<file path="src/rtl/alu_seq_if.sv">
// Request/result handshake bundle for alu_seq.
// The Overflow signal exists only when ALU_SEQ_OVERFLOW_EN is defined.
interface alu_seq_if #(
  parameter int WIDTH     = 32,
  parameter int CTRL_BITS = 5
);
  logic                 InValid;
  logic                 InReady;
  logic [CTRL_BITS-1:0] ALUControl;
  logic [WIDTH-1:0]     A;
  logic [WIDTH-1:0]     B;
  logic                 OutValid;
  logic                 OutReady;
  logic [WIDTH-1:0]     ALUResult;
  logic [WIDTH-1:0]     Hi;
  logic                 Zero;
`ifdef ALU_SEQ_OVERFLOW_EN
  logic                 Overflow;

  modport master (
    output InValid, ALUControl, A, B, OutReady,
    input  InReady, OutValid, ALUResult, Hi, Zero, Overflow
  );

  modport slave (
    input  InValid, ALUControl, A, B, OutReady,
    output InReady, OutValid, ALUResult, Hi, Zero, Overflow
  );
`else
  modport master (
    output InValid, ALUControl, A, B, OutReady,
    input  InReady, OutValid, ALUResult, Hi, Zero
  );

  modport slave (
    input  InValid, ALUControl, A, B, OutReady,
    output InReady, OutValid, ALUResult, Hi, Zero
  );
`endif
endinterface

</file>
<file path="src/rtl/alu_seq.sv">
// Handshaked EX-stage ALU: single-cycle logic/arith/shift ops plus radix-2 multi-cycle
// MULT/MULTU/DIV/DIVU with a Hi/Lo result pair. Optional Overflow output: ALU_SEQ_OVERFLOW_EN.
module alu_seq #(
  parameter int WIDTH      = 32,
  parameter int CTRL_BITS  = 5,
  parameter int SHAMT_BITS = $clog2(WIDTH)
) (
  input logic      Clk,
  input logic      Reset,
  alu_seq_if.slave bus
);

  localparam logic [1:0] ST_IDLE = 2'd0;
  localparam logic [1:0] ST_BUSY = 2'd1;
  localparam logic [1:0] ST_DONE = 2'd2;

  localparam int CNT_W = $clog2(WIDTH);
  localparam logic [CNT_W-1:0] CNT_LAST = CNT_W'(WIDTH - 1);

  localparam logic [CTRL_BITS-1:0] OP_AND   = CTRL_BITS'(0);
  localparam logic [CTRL_BITS-1:0] OP_OR    = CTRL_BITS'(1);
  localparam logic [CTRL_BITS-1:0] OP_ADD   = CTRL_BITS'(2);
  localparam logic [CTRL_BITS-1:0] OP_NOR   = CTRL_BITS'(3);
  localparam logic [CTRL_BITS-1:0] OP_XOR   = CTRL_BITS'(4);
  localparam logic [CTRL_BITS-1:0] OP_SUB   = CTRL_BITS'(6);
  localparam logic [CTRL_BITS-1:0] OP_SLT   = CTRL_BITS'(7);
  localparam logic [CTRL_BITS-1:0] OP_MUL   = CTRL_BITS'(9);
  localparam logic [CTRL_BITS-1:0] OP_SLL   = CTRL_BITS'(10);
  localparam logic [CTRL_BITS-1:0] OP_SGT   = CTRL_BITS'(11);
  localparam logic [CTRL_BITS-1:0] OP_SRL   = CTRL_BITS'(12);
  localparam logic [CTRL_BITS-1:0] OP_ROTR  = CTRL_BITS'(13);
  localparam logic [CTRL_BITS-1:0] OP_SLTU  = CTRL_BITS'(14);
  localparam logic [CTRL_BITS-1:0] OP_SRA   = CTRL_BITS'(15);
  localparam logic [CTRL_BITS-1:0] OP_MULT  = CTRL_BITS'(16);
  localparam logic [CTRL_BITS-1:0] OP_MULTU = CTRL_BITS'(17);
  localparam logic [CTRL_BITS-1:0] OP_DIV   = CTRL_BITS'(18);
  localparam logic [CTRL_BITS-1:0] OP_DIVU  = CTRL_BITS'(19);

  function automatic logic [WIDTH-1:0] magnitude(input logic [WIDTH-1:0] v, input logic is_signed);
    magnitude = (is_signed && v[WIDTH-1]) ? (~v + WIDTH'(1)) : v;
  endfunction

  logic [1:0]       state_q, state_d;
  logic [CNT_W-1:0] cnt_q, cnt_d;
  logic             is_div_q, is_div_d;
  logic             is_smul_q, is_smul_d;
  logic             qneg_q, qneg_d;
  logic             rneg_q, rneg_d;
  logic [WIDTH-1:0] hi_q, hi_d;
  logic [WIDTH-1:0] lo_q, lo_d;
  logic [WIDTH-1:0] m_q, m_d;
  logic [WIDTH-1:0] res_q, res_d;
  logic [WIDTH-1:0] hout_q, hout_d;
  logic             zero_q, zero_d;
  logic             in_ready_q, in_ready_d;
  logic             out_valid_q, out_valid_d;

  logic [SHAMT_BITS-1:0] shamt_s;
  logic [SHAMT_BITS:0]   rot_l_s;
  logic [WIDTH-1:0]      sum_s, diff_s, mul_lo_s, sc_res_s;
  logic                  is_multi_s, is_div_op_s, is_signed_op_s;
  logic                  load_sc_s, load_fin_s;
  logic [WIDTH:0]        mul_sum_s, div_sh_s;
  logic                  div_ge_s;
  logic [WIDTH-1:0]      step_hi_s, step_lo_s, fin_hi_s, fin_lo_s;
  logic [2*WIDTH-1:0]    prod_s;

  assign shamt_s  = bus.B[SHAMT_BITS-1:0];
  assign rot_l_s  = (SHAMT_BITS+1)'(WIDTH) - {1'b0, shamt_s};
  assign sum_s    = bus.A + bus.B;
  assign diff_s   = bus.A - bus.B;
  assign mul_lo_s = bus.A * bus.B;

  assign is_div_op_s    = (bus.ALUControl == OP_DIV) || (bus.ALUControl == OP_DIVU);
  assign is_signed_op_s = (bus.ALUControl == OP_MULT) || (bus.ALUControl == OP_DIV);
  assign is_multi_s     = is_div_op_s || (bus.ALUControl == OP_MULT) || (bus.ALUControl == OP_MULTU);

  // Edges on which the result registers load (DONE entry).
  assign load_sc_s  = (state_q == ST_IDLE) && bus.InValid && !is_multi_s;
  assign load_fin_s = (state_q == ST_BUSY) && (cnt_q == CNT_LAST);

  // Single-cycle result, computed from the live operands at the acceptance edge.
  always_comb begin
    sc_res_s = '0;
    case (bus.ALUControl)
      OP_AND:  sc_res_s = bus.A & bus.B;
      OP_OR:   sc_res_s = bus.A | bus.B;
      OP_ADD:  sc_res_s = sum_s;
      OP_NOR:  sc_res_s = ~(bus.A | bus.B);
      OP_XOR:  sc_res_s = bus.A ^ bus.B;
      OP_SUB:  sc_res_s = diff_s;
      OP_SLT:  sc_res_s = {{(WIDTH-1){1'b0}}, ($signed(bus.A) < $signed(bus.B))};
      OP_SGT:  sc_res_s = {{(WIDTH-1){1'b0}}, ($signed(bus.A) > $signed(bus.B))};
      OP_SLTU: sc_res_s = {{(WIDTH-1){1'b0}}, (bus.A < bus.B)};
      OP_MUL:  sc_res_s = mul_lo_s;
      OP_SLL:  sc_res_s = bus.A << shamt_s;
      OP_SRL:  sc_res_s = bus.A >> shamt_s;
      OP_ROTR: sc_res_s = (bus.A >> shamt_s) | (bus.A << rot_l_s);
      OP_SRA:  sc_res_s = $unsigned($signed(bus.A) >>> shamt_s);
      default: sc_res_s = '0;
    endcase
  end

  // One radix-2 step on magnitudes: shift-add multiply or restoring divide.
  // With a zero divisor every step "subtracts" 0, leaving quotient all ones and remainder |A|.
  assign mul_sum_s = {1'b0, hi_q} + (lo_q[0] ? {1'b0, m_q} : {(WIDTH+1){1'b0}});
  assign div_sh_s  = {hi_q, lo_q[WIDTH-1]};
  assign div_ge_s  = (div_sh_s >= {1'b0, m_q});

  // Step select and sign correction of the last step into the final Hi/Lo pair.
  always_comb begin
    prod_s = '0;
    if (is_div_q) begin
      step_hi_s = div_ge_s ? (div_sh_s[WIDTH-1:0] - m_q) : div_sh_s[WIDTH-1:0];
      step_lo_s = {lo_q[WIDTH-2:0], div_ge_s};
      fin_lo_s  = qneg_q ? (~step_lo_s + WIDTH'(1)) : step_lo_s;
      fin_hi_s  = rneg_q ? (~step_hi_s + WIDTH'(1)) : step_hi_s;
    end else begin
      step_hi_s = mul_sum_s[WIDTH:1];
      step_lo_s = {mul_sum_s[0], lo_q[WIDTH-1:1]};
      prod_s    = qneg_q ? (~{step_hi_s, step_lo_s} + (2*WIDTH)'(1)) : {step_hi_s, step_lo_s};
      fin_hi_s  = prod_s[2*WIDTH-1:WIDTH];
      fin_lo_s  = prod_s[WIDTH-1:0];
    end
  end

  // Control FSM and datapath next-state.
  always_comb begin
    state_d   = state_q;
    cnt_d     = cnt_q;
    is_div_d  = is_div_q;
    is_smul_d = is_smul_q;
    qneg_d    = qneg_q;
    rneg_d    = rneg_q;
    hi_d      = hi_q;
    lo_d      = lo_q;
    m_d       = m_q;
    res_d     = res_q;
    hout_d    = hout_q;
    zero_d    = zero_q;
    case (state_q)
      ST_IDLE: begin
        if (bus.InValid && is_multi_s) begin
          state_d   = ST_BUSY;
          cnt_d     = '0;
          is_div_d  = is_div_op_s;
          is_smul_d = (bus.ALUControl == OP_MULT);
          qneg_d    = is_signed_op_s && (bus.A[WIDTH-1] ^ bus.B[WIDTH-1]) && (bus.B != '0);
          rneg_d    = is_signed_op_s && bus.A[WIDTH-1];
          hi_d      = '0;
          lo_d      = magnitude(bus.A, is_signed_op_s);
          m_d       = magnitude(bus.B, is_signed_op_s);
        end else if (bus.InValid) begin
          state_d = ST_DONE;
          res_d   = sc_res_s;
          hout_d  = '0;
          zero_d  = (sc_res_s == '0);
        end else begin
          state_d = ST_IDLE;
        end
      end
      ST_BUSY: begin
        hi_d = step_hi_s;
        lo_d = step_lo_s;
        if (cnt_q == CNT_LAST) begin
          state_d = ST_DONE;
          res_d   = fin_lo_s;
          hout_d  = fin_hi_s;
          zero_d  = (fin_lo_s == '0);
        end else begin
          cnt_d = cnt_q + CNT_W'(1);
        end
      end
      ST_DONE: begin
        if (bus.OutReady) begin
          state_d = ST_IDLE;
        end else begin
          state_d = ST_DONE;
        end
      end
      default: state_d = ST_IDLE;
    endcase
    in_ready_d  = (state_d == ST_IDLE);
    out_valid_d = (state_d == ST_DONE);
  end

  // State registers with synchronous reset; reset also drops any op in flight.
  always_ff @(posedge Clk) begin
    if (Reset) begin
      state_q     <= ST_IDLE;
      cnt_q       <= '0;
      is_div_q    <= 1'b0;
      is_smul_q   <= 1'b0;
      qneg_q      <= 1'b0;
      rneg_q      <= 1'b0;
      hi_q        <= '0;
      lo_q        <= '0;
      m_q         <= '0;
      res_q       <= '0;
      hout_q      <= '0;
      zero_q      <= 1'b1;
      in_ready_q  <= 1'b1;
      out_valid_q <= 1'b0;
    end else begin
      state_q     <= state_d;
      cnt_q       <= cnt_d;
      is_div_q    <= is_div_d;
      is_smul_q   <= is_smul_d;
      qneg_q      <= qneg_d;
      rneg_q      <= rneg_d;
      hi_q        <= hi_d;
      lo_q        <= lo_d;
      m_q         <= m_d;
      res_q       <= res_d;
      hout_q      <= hout_d;
      zero_q      <= zero_d;
      in_ready_q  <= in_ready_d;
      out_valid_q <= out_valid_d;
    end
  end

  assign bus.InReady   = in_ready_q;
  assign bus.OutValid  = out_valid_q;
  assign bus.ALUResult = res_q;
  assign bus.Hi        = hout_q;
  assign bus.Zero      = zero_q;

`ifdef ALU_SEQ_OVERFLOW_EN
  logic sc_ovf_s, fin_ovf_s, ovf_q, ovf_d;

  // Signed overflow for ADD/SUB: result sign disagrees with A where it must not.
  always_comb begin
    case (bus.ALUControl)
      OP_ADD:  sc_ovf_s = (bus.A[WIDTH-1] == bus.B[WIDTH-1]) && (sum_s[WIDTH-1] != bus.A[WIDTH-1]);
      OP_SUB:  sc_ovf_s = (bus.A[WIDTH-1] != bus.B[WIDTH-1]) && (diff_s[WIDTH-1] != bus.A[WIDTH-1]);
      default: sc_ovf_s = 1'b0;
    endcase
  end

  assign fin_ovf_s = is_smul_q && (fin_hi_s != {WIDTH{fin_lo_s[WIDTH-1]}});

  // Overflow loads alongside ALUResult.
  always_comb begin
    if (load_sc_s) begin
      ovf_d = sc_ovf_s;
    end else if (load_fin_s) begin
      ovf_d = fin_ovf_s;
    end else begin
      ovf_d = ovf_q;
    end
  end

  // Overflow register.
  always_ff @(posedge Clk) begin
    if (Reset) begin
      ovf_q <= 1'b0;
    end else begin
      ovf_q <= ovf_d;
    end
  end

  assign bus.Overflow = ovf_q;
`endif

endmodule

</file>
<file path="src/flat_wrapper.sv">
// flat-port wrapper written by rule: the top's interface ports become plain ports
module alu_seq_flat 
#(
  parameter int WIDTH      = 32,
  parameter int CTRL_BITS  = 5,
  parameter int SHAMT_BITS = $clog2(WIDTH)
)
  (Clk, Reset, bus_InValid, bus_ALUControl, bus_A, bus_B, bus_OutReady, bus_InReady, bus_OutValid, bus_ALUResult, bus_Hi, bus_Zero);
  alu_seq_if #(.WIDTH(WIDTH), .CTRL_BITS(CTRL_BITS)) bus_i ();
  input logic Clk;
  input logic Reset;
  input wire logic [$bits(bus_i.InValid)-1:0] bus_InValid;
  input wire logic [$bits(bus_i.ALUControl)-1:0] bus_ALUControl;
  input wire logic [$bits(bus_i.A)-1:0] bus_A;
  input wire logic [$bits(bus_i.B)-1:0] bus_B;
  input wire logic [$bits(bus_i.OutReady)-1:0] bus_OutReady;
  output wire logic [$bits(bus_i.InReady)-1:0] bus_InReady;
  output wire logic [$bits(bus_i.OutValid)-1:0] bus_OutValid;
  output wire logic [$bits(bus_i.ALUResult)-1:0] bus_ALUResult;
  output wire logic [$bits(bus_i.Hi)-1:0] bus_Hi;
  output wire logic [$bits(bus_i.Zero)-1:0] bus_Zero;
  assign bus_i.InValid = bus_InValid;
  assign bus_i.ALUControl = bus_ALUControl;
  assign bus_i.A = bus_A;
  assign bus_i.B = bus_B;
  assign bus_i.OutReady = bus_OutReady;
  assign bus_InReady = bus_i.InReady;
  assign bus_OutValid = bus_i.OutValid;
  assign bus_ALUResult = bus_i.ALUResult;
  assign bus_Hi = bus_i.Hi;
  assign bus_Zero = bus_i.Zero;
  alu_seq #(.WIDTH(WIDTH), .CTRL_BITS(CTRL_BITS), .SHAMT_BITS(SHAMT_BITS)) u_core (.Clk(Clk), .Reset(Reset), .bus(bus_i));
endmodule
</file>
<file path="config.mk">
export PLATFORM = ihp-sg13g2
export DESIGN_NAME = alu_seq_flat
export DESIGN_NICKNAME = d
export VERILOG_FILES = /design/src/rtl/alu_seq_if.sv /design/src/rtl/alu_seq.sv /design/src/flat_wrapper.sv
export SDC_FILE = /design/constraint.sdc
export NUM_CORES = 2
export LEC_CHECK = 0
export ABC_AREA = 1
export BUFFER_PORTS_ARGS = -buffer_cell sg13g2_buf_2
export CAP_MARGIN = 10
export CORE_MARGIN = 24
export CORE_UTILIZATION = 65
export CTS_CLUSTER_DIAMETER = 60
export DETAILED_ROUTE_END_ITERATION = 7
export PLACE_DENSITY = 0.82
export RECOVER_POWER = 50
export SYNTH_ARGS = -nofsm -noshare
export SYNTH_HDL_FRONTEND = slang
export SYNTH_SLANG_ARGS = --single-unit
</file>
<file path="constraint.sdc">
create_clock -name Clk -period 5.35 [get_ports Clk]
set_input_delay 0.535 -clock Clk [delete_from_list [all_inputs] [get_ports Clk]]
set_output_delay 0.535 -clock Clk [all_outputs]
set_load 0.02 [all_outputs]
</file>
==> impl_metrics.json <==
{
  "status": "finished, violations left",
  "failed_checks": "fanout limit",
  "worstSetupStartpointType": "primary input",
  "vias_per_cell": 6.50,
  "grt_pass1_vias": 47100,
  "syn2layout_area_growth_pct": 6.55,
  "drc_errors": 0,
  "drive_above_1_share": 0.0501,
  "grt_usage": 0.177,
  "slowest_stage": "o21ai_1",
  "seq_area_frac_synth": 0.111,
  "port_buffers": 139,
  "totalWireLength_um": 218000,
  "synth_top_area_share": 0.137,
  "grt_max_degree": 17,
  "htree_levels": 5,
  "clk_path_buf_depth": 3,
  "powerDensity_nw_per_um2": 255,
  "synth.distinct_cells": 40,
  "arrival_ps": 5370,
  "yosysWarnings": 1,
  "drt-initial-drc-count": 4987,
  "fin_skew_ps": 10.1,
  "vias": 52400,
  "root_buffer": "buf_16",
  "worst_path_most_repeated_cell": "o21ai_1",
  "end_kind": "flop",
  "slew_viol_final": 0,
  "r2r_setup_slack_ps": 330,
  "fp.dieW_um": 389,
  "grt_pass1_wl_um": 322000,
  "tightest_slew_ps": 543,
  "antenna_left": 0,
  "die-area_sq_um": 152000,
  "ir_worst_vdd_mv": 63.8,
  "synth_area_leaders": "nand2_1 (14%), dfrbpq_1 (11%), xnor2_1 (9.8%), a21oi_1 (9.4%), xor2_1 (8.8%)",
  "route.metal4.wl_um": 31500,
  "cts_tree": "done",
  "leakage_uw": 2.47,
  "synthCells": 7524,
  "setup_slack_ps": 144,
  "synth_most_common_cell": "nand2_1",
  "cp_max_fo": 8,
  "syn_area_per_cell_sq_um": 10.1,
  "critPathRequiredTime_ps": 5520,
  "relSlewSlack": 0.784,
  "tap_cells": 0,
  "crit_type": "in2reg",
  "cts_buffers": 49,
  "die_h_um": 389,
  "hold_class": "reg2reg",
  "wl_metal3_um": 92500,
  "r2r_cells": 51,
  "drv_fanout": 1,
  "timing.fmax_ghz": 0.192,
  "hold_violations": 0,
  "max-cap-violations": 0,
  "metal2_length_um": 89300,
  "coreArea_sq_um": 115000,
  "num_io_pins": 140,
  "start_util": 0.660,
  "placed_cells": 7923,
  "synthesis.area_sq_um": 75800,
  "synthFlopType": "dfrbpq_1",
  "hold_depth": 2,
  "clkTransAtPathRegs_ps": 20,
  "cts_sinks": 172,
  "slowest_delay_ps": 280,
  "antenna_found_initial": 2,
  "rows": 89,
  "post-route-util": 0.703,
  "post-place-ws_ps": -335,
  "setup_viol": 0,
  "synth.ff_latch_count": 172,
  "layout.nets": 8112,
  "nFillCells": 6255,
  "hold_ws_ps": 299,
  "finalSetupTns_ps": 0,
  "fin_cells": 8052,
  "finalCritPeriodShare": 0.973,
  "dp_hpwl_um": 186000,
  "finalCriticalPeriod_ps": 5210,
  "clk_latency_ps": 300,
  "r2r-start": "u_core.hi_q[0]",
  "wl_per_cell_um": 27.1,
  "gp_congestion": 0.772,
  "dr.pass1.iters": 6,
  "synth_top_area_cell": "nand2_1",
  "cp-startpoint": "bus_A[1]",
  "synthTopCellsByCount": "nand2_1 (1435), inv_1 (816), a21oi_1 (782)",
  "r2r_end": "u_core.bus.Hi[26]",
  "crit_end": "u_core.bus.Zero",
  "grt-ovfl-total": 0
}
==> cell families after synthesis <==
logic type                share of synthesized area
other                                     0.0000958
xor gates and xnor gates                      0.186
AOI/OAI and AO/OA                             0.209
muxes                                       0.00599
buffers and inverters                         0.126
and+or+nand+nor                               0.361
DFF                                           0.111
==> stage by stage <==
| step | power [uW] | area, sq um |
|---|---|---|
| 2_1_floorplan | 15100 | 77000 |
| 3_3_place_gp | 17500 | 77800 |
| 3_5_place_dp | 18000 | 77800 |
| 4_1_cts | 19900 | 80100 |
| 5_1_grt | 21900 | 80700 |
| 6_report | 20600 | 80700 |
==> timing repair <==
item	4_1_cts	5_1_grt
hold buffers	0	0
pin swaps	0	79
endpoints found under the setup margin	1	20
hold endpoints to repair	0	0
setup buffers	0	65
gates resized for setup	1	62
==> registers in the layout, indices dropped and copies added, names as in the netlist <==
signal	flops
u_core.bus.ALUResult	32
u_core.bus.Hi	32
u_core.hi_q	32
u_core.lo_q	32
u_core.m_q	32
u_core.cnt_q	5
u_core.bus.InReady	1
u_core.bus.OutValid	1
u_core.bus.Zero	1
u_core.is_div_q	1
u_core.qneg_q	1
u_core.rneg_q	1
u_core.state_q	1
==> cell usage in the layout, fill, tap and decap left out, types with 64 or more instances in the layout <==
cell type     n
nand2_1    1430
inv_1       826
a21oi_1     779
nor2_1      766
buf_1       664
xnor2_1     514
o21ai_1     509
xor2_1      458
nand3_1     358
nand2b_1    194
tiehi       172
dfrbpq_1    171
nor2b_1     151
a22oi_1     134
buf_2       124
nand2_2     117
a21o_1      111
nor3_1       89
and2_1       89
a221oi_1     64
==> worst min-delay path by stage <==
stage,from,endpoint
after floorplan,u_core.cnt_q[3],u_core.cnt_q[3]
after global placement,u_core.bus.Hi[9],u_core.bus.Hi[9]
after detailed placement,u_core.bus.Hi[17],u_core.bus.Hi[17]
after CTS,u_core.bus.Hi[17],u_core.bus.Hi[17]
after global routing,u_core.bus.Hi[25],u_core.bus.Hi[25]
final,u_core.bus.Hi[12],u_core.bus.Hi[12]
==> where the power goes <==
group          total (uW)  switching (uW)  internal (uW)
Sequential           1850            30.4           1820
Clock                1860             523           1330
Combinational       16800            9810           7040
Total               20600           10400          10200
==> final cells by class <==
| cell class | count | area [sq um] | share of cell area |
|---|---|---|---|
| sequential | 172 | 8430 | 0.104 |
| clock buffer | 49 | 2220 | 0.0275 |
| clock inverter | 12 | 65.3 | 0.000809 |
| tie | 172 | 1250 | 0.0155 |
| inverter | 836 | 4620 | 0.0572 |
| antenna | 3 | 16.3 | 0.000202 |
| timing repair buffer | 809 | 6320 | 0.0783 |
| multi-input combinational | 5999 | 57800 | 0.716 |
==> metal layers <==
| metal | up-vias | track usage | part of all wire |
|---|---|---|---|
| Metal1 | 25000 | - | - |
| Metal2 | 23100 | 0.401 | 0.41 |
| Metal3 | 3848 | 0.278 | 0.42 |
| Metal4 | 357 | 0.0349 | 0.14 |
| Metal5 | - | 0.00926 | 0.022 |
==> critical path, delay by kind of cell <==
kind,cells,cell delay [ps]
buffers and inverters,3,250
AOI/OAI and AO/OA,18,2770
and+or+nand+nor,23,1790
No activity file was read; power rests on OpenSTA's default activity.
